<file path="src/rtl/instr_pkg.sv">
// Shared LEGv8 opcode constants and the encoder's operation enumeration.
// The control decoder imports the same constants so the two cannot drift apart.
package instr_pkg;

    typedef enum logic [2:0] {
        OP_LDUR    = 3'd0,
        OP_STUR    = 3'd1,
        OP_CBZ     = 3'd2,
        OP_ADD     = 3'd3,
        OP_SUB     = 3'd4,
        OP_AND     = 3'd5,
        OP_ORR     = 3'd6,
        OP_ILLEGAL = 3'd7
    } op_e;

    localparam logic [10:0] OPC_LDUR = 11'b11111000010;
    localparam logic [10:0] OPC_STUR = 11'b11111000000;
    localparam logic [10:0] OPC_ADD  = 11'b10001011000;
    localparam logic [10:0] OPC_SUB  = 11'b11001011000;
    localparam logic [10:0] OPC_AND  = 11'b10001010000;
    localparam logic [10:0] OPC_ORR  = 11'b10101010000;
    localparam logic [7:0]  OPC_CBZ  = 8'b10110100;

    // D-format offsets are 9-bit signed; the upper bits must be a pure sign extension.
    function automatic logic d_imm_in_range(input logic [18:0] imm);
        return (imm[18:8] == 11'h000) || (imm[18:8] == 11'h7ff);
    endfunction

endpackage

</file>
<file path="src/rtl/instr_pack.sv">
// Combinational packer: turns an operation plus register/immediate fields into
// one 32-bit LEGv8 word and flags requests that cannot be encoded.
module instr_pack
    import instr_pkg::*;
(
    input  op_e         op,
    input  logic [4:0]  rd,
    input  logic [4:0]  rn,
    input  logic [4:0]  rm,
    input  logic [18:0] imm,
    output logic [31:0] word,
    output logic        illegal
);

    always_comb begin
        // NOTE: every output gets a default first so no path through the case infers a latch.
        word    = 32'h0000_0000;
        illegal = 1'b0;
        case (op)
            OP_LDUR: begin
                word    = {OPC_LDUR, imm[8:0], 2'b00, rn, rd};
                illegal = !d_imm_in_range(imm);
            end
            OP_STUR: begin
                word    = {OPC_STUR, imm[8:0], 2'b00, rn, rd};
                illegal = !d_imm_in_range(imm);
            end
            OP_CBZ:  word = {OPC_CBZ, imm, rd};
            OP_ADD:  word = {OPC_ADD, rm, 6'b000000, rn, rd};
            OP_SUB:  word = {OPC_SUB, rm, 6'b000000, rn, rd};
            OP_AND:  word = {OPC_AND, rm, 6'b000000, rn, rd};
            OP_ORR:  word = {OPC_ORR, rm, 6'b000000, rn, rd};
            default: illegal = 1'b1;
        endcase
    end

endmodule

</file>
<file path="src/rtl/instr_encoder.sv">
// Accepts encode requests on a valid/ready handshake and streams the packed
// words into instruction memory at consecutive addresses until DEPTH is reached.
module instr_encoder
    import instr_pkg::*;
#(
    parameter int ADDR_W = 6,
    parameter int DEPTH  = 64
) (
    input  logic              clk,
    input  logic              reset,
    input  logic              in_valid,
    output logic              in_ready,
    input  logic [2:0]        in_op,
    input  logic [4:0]        in_rd,
    input  logic [4:0]        in_rn,
    input  logic [4:0]        in_rm,
    input  logic [18:0]       in_imm,
    output logic              wr_en,
    output logic [ADDR_W-1:0] wr_addr,
    output logic [31:0]       wr_data,
    output logic [ADDR_W:0]   count,
    output logic              full,
    output logic              err
);

    typedef enum logic {
        LOAD = 1'b0,
        FULL = 1'b1
    } state_e;

    localparam logic [ADDR_W:0] DEPTH_C = DEPTH[ADDR_W:0];

    state_e      state;
    logic        wr_en_q;
    logic [31:0] packed_word;
    logic        packed_illegal;
    logic        accept;
    logic [ADDR_W:0] count_next;

    instr_pack u_pack (
        .op      (op_e'(in_op)),
        .rd      (in_rd),
        .rn      (in_rn),
        .rm      (in_rm),
        .imm     (in_imm),
        .word    (packed_word),
        .illegal (packed_illegal)
    );

    assign full       = (state == FULL);
    assign in_ready   = !full;
    assign accept     = in_valid && in_ready;
    assign count_next = count + 1'b1;

    // A reset landing in the write cycle must kill the strobe before memory sees it.
    assign wr_en = wr_en_q && !reset;

    always_ff @(posedge clk) begin
        // NOTE: sequential state uses non-blocking assignments so all registers update together.
        if (reset) begin
            state   <= LOAD;
            wr_en_q <= 1'b0;
            wr_addr <= '0;
            wr_data <= 32'h0000_0000;
            count   <= '0;
            err     <= 1'b0;
        end else begin
            wr_en_q <= 1'b0;
            case (state)
                LOAD: begin
                    if (accept) begin
                        if (packed_illegal) begin
                            err <= 1'b1;
                        end else begin
                            wr_en_q <= 1'b1;
                            wr_addr <= count[ADDR_W-1:0];
                            wr_data <= packed_word;
                            count   <= count_next;
                            if (count_next == DEPTH_C) state <= FULL;
                        end
                    end
                end
                FULL:    state <= FULL;
                default: state <= LOAD;
            endcase
        end
    end

endmodule

</file>
<file path="config.mk">
export PLATFORM = asap7
export DESIGN_NAME = instr_encoder
export DESIGN_NICKNAME = d
export VERILOG_FILES = /design/src/rtl/instr_pkg.sv /design/src/rtl/instr_pack.sv /design/src/rtl/instr_encoder.sv
export SDC_FILE = /design/constraint.sdc
export NUM_CORES = 1
export LEC_CHECK = 0
export BUFFER_PORTS_ARGS = -buffer_cell BUFx2_ASAP7_75t_R
export CORE_MARGIN = 3
export CORE_UTILIZATION = 45
export CORNER = TC
export DETAILED_ROUTE_END_ITERATION = 10
export PLACE_DENSITY = 0.78
export SETUP_SLACK_MARGIN = 20.0
export SYNTH_ARGS = -nofsm -noshare
export SYNTH_HDL_FRONTEND = slang
export SYNTH_SLANG_ARGS = --single-unit
</file>
<file path="constraint.sdc">
# times in ps, capacitances in fF
create_clock -name clk -period 260 [get_ports clk]
set_clock_uncertainty 20 [all_clocks]
set_input_delay 26 -clock clk [delete_from_list [all_inputs] [get_ports clk]]
set_output_delay 26 -clock clk [all_outputs]
set_load 5 [all_outputs]
</file>
# Word-level counts from Yosys, hierarchy flattened
# Cells that the tools add are included.
[op_classes]
bitwise = 3
addsub = 1
n_mux = 7
reduce_logical = 13
n_eq_ne = 8
[op_table]
columns = ["op", "count"]
rows = [
  ["32-bit one-hot mux with 7 select lines", 1],
  ["11-bit == test, second input constant", 1],
  ["11-bit zero test", 1],
  ["3-bit == test, second input constant", 3],
  ["7-bit by 1-bit adder with 7-bit output, second input constant", 1],
  ["7-bit == test, second input constant", 1],
  ["3-bit by 2-bit == test with 1-bit output, second input constant", 2],
  ["3-bit AND reduction", 2],
  ["5-bit OR reduction", 1],
  ["1-bit two-way mux", 4],
  ["1-bit one-hot mux with 2 select lines", 2],
  ["3-bit by 1-bit == test with 1-bit output, second input constant", 1],
  ["1-bit zero test", 3],
  ["3-bit zero test", 1],
  ["1-bit inverter", 3],
  ["3-bit OR reduction", 1],
  ["1-bit logical AND", 2],
  ["2-bit OR reduction", 1],
  ["1-bit logical OR", 1],
]
[totals]
register_bits = 48
out_inout_bits = 49
word_cells = 38
in_bits = 40

# Longest topological paths before layout
# Gate-level depths: netlist of the first run.
[depth]
word_depth = 7
ltp_mapped = 8
ltp_nobuf = 5

# Hierarchy
# Synthesis of the first run repeated with hierarchy kept, for this count alone.
[hier_totals]
hier_cells = 288
area_unflattened_um2 = 35.152
[modules_own_cells]
columns = ["mod", "seq_area_each_um2", "cells_each", "n_inst", "area_per_inst_um2"]
rows = [
  ["instr_encoder", 13.997, 218, 1, 28.052],
  ["instr_pack", 0.000, 70, 1, 7.100],
]

# Least setup slack after synthesis of the first run
# Ideal clock, no wire load.
[synth_path]
path_kind = "reg2reg"
start = "register state, in the netlist full"
end = "register wr_data[11]"
path_stages_with_launch = 8
t_arrival_ps = 253.5
path_buffers = 2
path_slack_ps = -33.9
required_time_ps = 219.5
path_cell_list = "DFFHQNx1 > NAND2x1 > OR2x2 > AO21x1 > BUFx6f > BUFx12f > OR4x1 > NAND2x2"
[synth_via]
elab_chain_cells = 3
word_cells_on_any_way = 4
cone_classes = "bitwise: 1; reduce/logical: 3"
[synth_lines]
columns = ["item", "line_no", "text"]
rows = [
  ["start, declared", "instr_encoder.sv:33", "state_e state;"],
  ["start signal, assigned", "instr_encoder.sv:61", "state <= LOAD;"],
  ["start signal, assigned", "instr_encoder.sv:79", "if (count_next == DEPTH_C) state <= FULL;"],
  ["start signal, assigned", "instr_encoder.sv:83", "FULL: state <= FULL;"],
  ["1-bit zero test", "instr_encoder.sv:51", "assign in_ready = !full;"],
  ["1-bit logical AND", "instr_encoder.sv:52", "assign accept = in_valid && in_ready;"],
  ["3-bit AND reduction (no source line) (*)", "n/a", ""],
  ["end signal, assigned", "instr_encoder.sv:77", "wr_data <= packed_word;"],
  ["end, declared", "instr_encoder.sv:20", "output logic [31:0] wr_data,"],
]
# Every way passes the cells marked *; elsewhere a longest branch is shown, timed or not.
# A chain may end at the register's enable or synchronous reset.

# Final worst setup path of the first run
[layout_path]
start = "register count[1]"
end = "register count[6]"
[layout_via]
elab_chain_cells = 1
[layout_lines]
columns = ["item", "line_no", "text"]
rows = [
  ["start, declared", "instr_encoder.sv:21", "output logic [ADDR_W:0] count,"],
  ["start signal, assigned", "instr_encoder.sv:78", "count <= count_next;"],
  ["7-bit by 1-bit adder with 7-bit output", "instr_encoder.sv:53", "assign count_next = count + 1'b1;"],
]
# Every way passes these cells.

==> results of run 1 <==
==> cell families (layout without fill, tap and decap cells) <==
| logic type | count (synthesis) | in the layout | synth area share (%) |
|---|---|---|---|
| xor+xnor | 1 | 1 | 0.441 |
| simple gates | 91 | 91 | 23.8 |
| flops | 48 | 48 | 38.5 |
| buf+inv | 83 | 240 | 13.2 |
| compound gates | 77 | 77 | 24.0 |
==> worst max-delay path by stage <==
stage	depth (start not counted)	startpoint	endpoint
CTS	5	count[1]	count[6]
detailed placement	7	in_imm[12]	wr_data[25]
global placement	7	in_imm[12]	wr_data[19]
global route	5	count[1]	count[6]
finish	5	count[1]	count[6]
floorplan	7	full	wr_data[11]
==> sequential cells by signal (all words and copies together) (netlist names) <==
register and flops:
err 1, count 7, wr_en_q 1, wr_data 32, full 1, wr_addr 6
==> placed cells by master (no fill, tap or decap), drive strengths merged <==
cell / netlist / final
AO32: 5 / 5
NAND3: 1 / 1
OAI22: 3 / 3
AO21: 16 / 16
OA31: 1 / 1
OAI21: 11 / 11
DFFHQN: 48 / 48
AND4: 2 / 2
AND3: 13 / 13
AO221: 2 / 2
OR2: 8 / 8
NAND2: 21 / 21
AOI21: 2 / 2
AOI211: 2 / 2
INV: 61 / 62
NOR2: 10 / 10
BUF: 22 / 178
OR3: 17 / 17
OA211: 26 / 26
AND2: 6 / 6
XNOR2: 1 / 1
OA21: 9 / 9
OR4: 13 / 13
==> power by group through the flow <==
stage / clock network [uW] / registers [uW] / logic (uW)
6_report: 121 / 239 / 153
2_1_floorplan: 0 / 249 / 93.8
4_1_cts: 121 / 239 / 151
3_3_place_gp: 0 / 249 / 130
3_5_place_dp: 0 / 249 / 131
5_1_grt: 128 / 240 / 160
==> layout make-up <==
cell class	count	area (sq um)	area share [%]
clock buffers	7	0.685	1.33
clock inverters	1	0.117	0.227
inverters	61	2.71	5.28
well taps	64	1.87	3.63
multi-input cells	169	17.8	34.7
flip-flops and latches	48	14.0	27.3
repair buffers	171	14.1	27.5
==> through the flow <==
stage	setup slack (ps)	power, uW	hold slack [ps]	instances
6_report	-8.81	513	2.47	521
5_1_grt	-14.0	528	-0.238	521
4_1_cts	-11.2	512	1.25	515
3_5_place_dp	-17.4	380	39.2	460
3_3_place_gp	-14.9	379	38.1	460
2_1_floorplan	-22.4	343	22.5	300
==> worst max-delay path: stages (launching register included) <==
cell,delay [ps]
DFFHQNx1_ASAP7_75t_R,64
OR4x1_ASAP7_75t_R,41
OR4x1_ASAP7_75t_R,37
AO21x2_ASAP7_75t_R,31
OR4x1_ASAP7_75t_R,47
NAND2x1_ASAP7_75t_R,15
==> repair_timing <==
| action | CTS | global route |
|---|---|---|
| setup buffers | 10 | 4 |
| pin swaps | 35 | 14 |
| hold buffers | 30 | 2 |
| gates resized for setup | 30 | 5 |
| endpoints found under the setup margin | 46 | 51 |
| cloned | 7 | 0 |
| endpoints found under the hold margin | 15 | 2 |
==> metal layers <==
metal / wire (um) / vias to the layer above / global-route usage [%]
M5: 69 / 0 / 2.60
M6: 0 / 0 / 0
M4: 191 / 53 / 4.75
M1: - / 1312 / -
M3: 459 / 235 / 9.94
M7: 0 / - / 0
M2: 346 / 1663 / 10.2
==> impl_results.md, run 1 <==
- Wire length reported by the detailed router: 1070 um
- Antenna cell count: 0
- Max-cap violations: 0
- Category of the worst setup path capture point: flop
- Internal Power: 353 uW
- Layout area overhead: 41.2%
- Syn_area_per_cell: 0.121 sq um
- Count of H-tree levels built during CTS: 2
- Initial standard-cell utilization of the core: 47.0%
- Count of distinct cell types in the synthesized netlist: 27
- Most common flop cell mapped by yosys: DFFHQNx1_ASAP7_75t_R
- Wire length of the first global-routing pass: 1620 um
- Via count of the first global-routing pass: 3109
- Nets: 496
- Final-report max-slew violation count: 0
- Fmax: 3.72 GHz
- Clock network power share: 23.5%
- Worst hold path endpoint: wr_data[17]
- Initial DRC count: 60
- Sequential element share of the synthesized area: 38.5%
- Most frequent cell after synthesis: INVx1_ASAP7_75t_R
- Total power divided by cell area: 10000 nW/um^2
- # rows: 32
- Launch point of the worst hold path: in_imm[12]
- CTS tree: built
- Clock tree sinks: 48
- Layout Cell Area excl Fill: 51.4 sq um
- Later-pin clock latency in the skew report: 58 ps
- Slew HR: 76.4%
- Via-to-Cell Ratio: 6.26
- Final critical path time including I/O delays and setup: 269 ps
- Data arrival time of the critical path: 293 ps
- Wire per inst: 2.05 um
- Crit start category: flop
- Util after Layout: 66.3%
- Biggest area consumer among synthesized cells: DFFHQNx1_ASAP7_75t_R
- Pin count of the biggest net entering global routing: 33
- #FFs+latches synth: 48
- Clock-pin slew on the worst setup and hold paths: 48 ps
- Leakage dissipation: 0.0489 uW
- Vert. Die Dim: 15.0 um
- Number of buffer cells added on primary ports: 88
- Remaining design rule violation count: 0
- Share of final-layout standard cells stronger than drive strength 1: 53.2%
- Sequential Power Share: 46.6%
- Synthesized net count: 340
- Actual slew at the worst max-slew pin: 75.6 ps
- Flop2flop setup slack: -9 ps
- Dpl cell area: 45.6 sq um
- Final sum of negative setup slack: -27.0 ps
- Worst Reg2Reg Path Length in Cells: 5
- Worst min-delay path category: in -> reg
- Root buf cell: BUFx2_ASAP7_75t_R
- Part of the power in combinational logic: 29.8%
- Failing checks: setup timing
- Synth async-reset ratio: 0%
- IR Drop Worst-Case VDD: 2.62 mV
- CP Max Fanout: 4
- Final Hold Violating Endpoints: 0
- Switching part of the total: 31.3%
- Reg2Reg Capture Point: count[6]
- List of most frequent post-synthesis cells: 61 x INVx1_ASAP7_75t_R, 48 x DFFHQNx1_ASAP7_75t_R, 26 x OA211x2_ASAP7_75t_R, 17 x BUFx2_ASAP7_75t_R, 17 x OR3x1_ASAP7_75t_R
- Maximum clock insertion buffer count: 2
- Required time at the worst-slack endpoint: 285 ps
- Worst hold path cell count: 5
- Global-route congestion overflow total: 0
- First-pass iteration count of the detailed router: 4
- Fin worst setup slack: -8.81 ps
- Overall Global Routing Usage: 5.56%
- Core area: 77.4 sq um
- Share of Yosys cell area claimed by the top area cell type: 38.5%
- Detailed placer's ending HPWL: 799 um
- Period utilisation layout: 103%
- RSZ-0062 raised after global routing: yes
- Via count: 3263
- Count of nets left with antenna violations after detail routing: 0
- Count of final setup violators: 8
- Run status: complete, but fails checks
- Top post-synthesis cells by area: DFFHQNx1_ASAP7_75t_R 38%, OA211x2_ASAP7_75t_R 8.3%, INVx1_ASAP7_75t_R 7.3%, OR3x1_ASAP7_75t_R 4.1%, AO21x1_ASAP7_75t_R 3.8%
- YS warnings: 1
- Launch point of the worst reg-to-reg path: count[1]
- Worst setup path category: reg -> reg
- Layout fillers: 427
- Total net switching power: 161 uW
- Gate count after technology mapping: 300
- Gpl congestion: 0.527
- Cell area after technology mapping: 36.4 sq um
- I/O pin count: 89
- Die Wd: 15.0 um
- Number of clock buffers inserted by TritonCTS: 5
- Overall die area: 225 sq um
Note: power is estimated with default switching activity, not from simulation.
==> run 2, diff against run 1 <==
CTS_BUF_LIST = BUFx16f_ASAP7_75t_R   (was unset)
==> run 2 against run 1 <==
The flow still finishes with violations (setup timing). Total power is 19% higher. Via count fell by 4.9%. Cell count fell by 6.3%. Worst setup slack improved by 8.4 ps. Hold slack worse by 1.6 ps. Utilization shrank 2.1 points. Sequential share of layout area increased by 0.90 points. Non-clock buffer count down 33. Clock-buffer cell count fell by 2. Cell area shrank 3.2%. Sequential power grew 2%. Critical endpoint is now wr_data[20].
==> impl_results.md, run 2 (synthesis results as in run 1) <==
- Core area: 77.4 sq um
- Die Wd: 15.0 um
- Later-pin clock latency in the skew report: 40 ps
- Via-to-Cell Ratio: 6.36
- Worst setup path category: reg -> reg
- Root buf cell: BUFx16f_ASAP7_75t_R
- Share of final-layout standard cells stronger than drive strength 1: 49.1%
- Run status: complete, but fails checks
- Layout fillers: 427
- Layout area overhead: 36.7%
- Final-report max-slew violation count: 0
- Number of clock buffers inserted by TritonCTS: 5
- Data arrival time of the critical path: 270 ps
- Flop2flop setup slack: -0.4 ps
- Actual slew at the worst max-slew pin: 74.3 ps
- Final critical path time including I/O delays and setup: 260 ps
- Slew HR: 76.8%
- Fin worst setup slack: -0.423 ps
- Registers with the most flip-flops: wr_data (32), count (7), wr_addr (6)
- Detailed placer's ending HPWL: 799 um
- Global-route congestion overflow total: 0
- Launch point of the worst hold path: in_imm[6]
- Worst hold path endpoint: wr_data[11]
- Wire per inst: 2.13 um
- First-pass iteration count of the detailed router: 3
- Max FFs per register: 32
- Commonest non-fill, non-tap cells in the layout: 93 x BUFx2_ASAP7_75t_R, 61 x INVx1_ASAP7_75t_R, 47 x DFFHQNx1_ASAP7_75t_R, 31 x BUFx3_ASAP7_75t_R, 26 x OA211x2_ASAP7_75t_R
- CTS tree: built
- Failing checks: setup timing
- Final sum of negative setup slack: -0.423 ps
- Via count of the first global-routing pass: 2932
- Number of buffer cells added on primary ports: 88
- Remaining design rule violation count: 0
- Maximum clock insertion buffer count: 2
- Reg2Reg Capture Point: wr_data[20]
- Vert. Die Dim: 15.0 um
- Via count: 3104
- Clock-pin slew on the worst setup and hold paths: 12 ps
- Pin count of the biggest net entering global routing: 33
- CP Max Fanout: 7
- Worst hold path cell count: 4
- Worst min-delay path category: in -> reg
- Overall Global Routing Usage: 5.48%
- Gpl congestion: 0.527
- Launch point of the worst reg-to-reg path: full
- Nets: 463
- Final Hold Violating Endpoints: 0
- Overall die area: 225 sq um
- Max-cap violations: 0
- Required time at the worst-slack endpoint: 269 ps
- Wire length of the first global-routing pass: 1580 um
- Most common library cell in the layout ignoring fill and taps: BUFx2_ASAP7_75t_R
- Initial DRC count: 59
- Register name with the most flops: wr_data
- # rows: 32
- Category of the worst setup path capture point: flop
- Overall power after layout: 612 uW
- Count of final setup violators: 1
- Clock tree sinks: 48
- I/O pin count: 89
- Initial standard-cell utilization of the core: 47.0%
- Fmax: 3.84 GHz
- Antenna cell count: 0
- Wire length reported by the detailed router: 1040 um
- Count of H-tree levels built during CTS: 2
- Period utilisation layout: 100%
- Placement-stage worst setup slack: -17.4 ps
- IR Drop Worst-Case VDD: 4.35 mV
- Count of nets left with antenna violations after detail routing: 0
- Leakage dissipation: 0.0477 uW
- RSZ-0062 raised after global routing: yes
- Worst Reg2Reg Path Length in Cells: 6
- Total power divided by cell area: 12300 nW/um^2
- Crit start category: flop
run 2: cell types whose count changed in the layout (fill, tap and decap cells not counted):
cell,before,now
INVx2_ASAP7_75t_R,1,2
BUFx3_ASAP7_75t_R,37,31
BUFx16f_ASAP7_75t_R,0,5
BUFx4f_ASAP7_75t_R,2,1
BUFx2_ASAP7_75t_R,123,93
BUFx10_ASAP7_75t_R,1,0
INVx1_ASAP7_75t_R,59,61
INVx3_ASAP7_75t_R,1,0
BUFx6f_ASAP7_75t_R,15,13
run 2: repair_timing:
action / in CTS / in global routing
hold buffers: 5 / 0
resized for setup: 8 / 14
setup endpoints to repair: 40 / 46
gates cloned: 6 / 0
setup buffers: 7 / 2
endpoints found under the hold margin: 5 / 0
pin swaps: 13 / 18
run 2: through the flow:
stage | cell area (sq um) | util, % | hold WS [ps] | instances
after floorplan | 36.7 | - | 22.5 | 300
after global placement | 45.6 | 58.9 | 38.1 | 460
after detailed placement | 45.6 | 58.9 | 39.2 | 460
after CTS | 49.1 | 63.4 | 0.270 | 486
after global routing | 49.7 | 64.2 | 1.21 | 488
final | 49.7 | 64.2 | 0.888 | 488
run 2: worst max-delay path by stage:
stage / startpoint / end / slack [ps] / cells past startpoint
2_1_floorplan: full / wr_data[11] / -22 / 7
3_3_place_gp: in_imm[12] / wr_data[19] / -15 / 7
3_5_place_dp: in_imm[12] / wr_data[25] / -17 / 7
4_1_cts: count[1] / count[6] / 0.07 / 5
5_1_grt: count[1] / count[6] / -6 / 5
6_report: full / wr_data[20] / -0.4 / 6
run 2: final cells by class:
class	instances	area (sq um)	area share, %
tap	64	1.87	3.75
sequential	48	14.0	28.2
multi-input combinational	169	17.8	35.9
inverter	61	2.67	5.37
clock inverter	3	0.233	0.469
timing repair buffer	138	11.5	23.1
clock buffer	5	1.60	3.23
run 2: power breakdown:
part / internal (uW) / leakage, uW / total, uW / switching [uW]
combinational: 65.2 / 0.0341 / 142 / 76.4
sequential: 238 / 0.0108 / 244 / 6.06
clock: 138 / 0.00281 / 227 / 89.0
run 2: metal layers:
layer  wire [um]  track usage (%)
M6             0                0
M5            71             2.41
M7             0                0
M4           196             5.11
M2           339             10.1
M3           433             9.61
run 2: worst max-delay path, stage by stage, from the launching register on:
cell,delay [ps]
DFFHQNx2_ASAP7_75t_R,62
NAND2x2_ASAP7_75t_R,12
OR2x2_ASAP7_75t_R,27
AO21x2_ASAP7_75t_R,41
BUFx6f_ASAP7_75t_R,27
OR4x1_ASAP7_75t_R,43
NAND2x2_ASAP7_75t_R,15
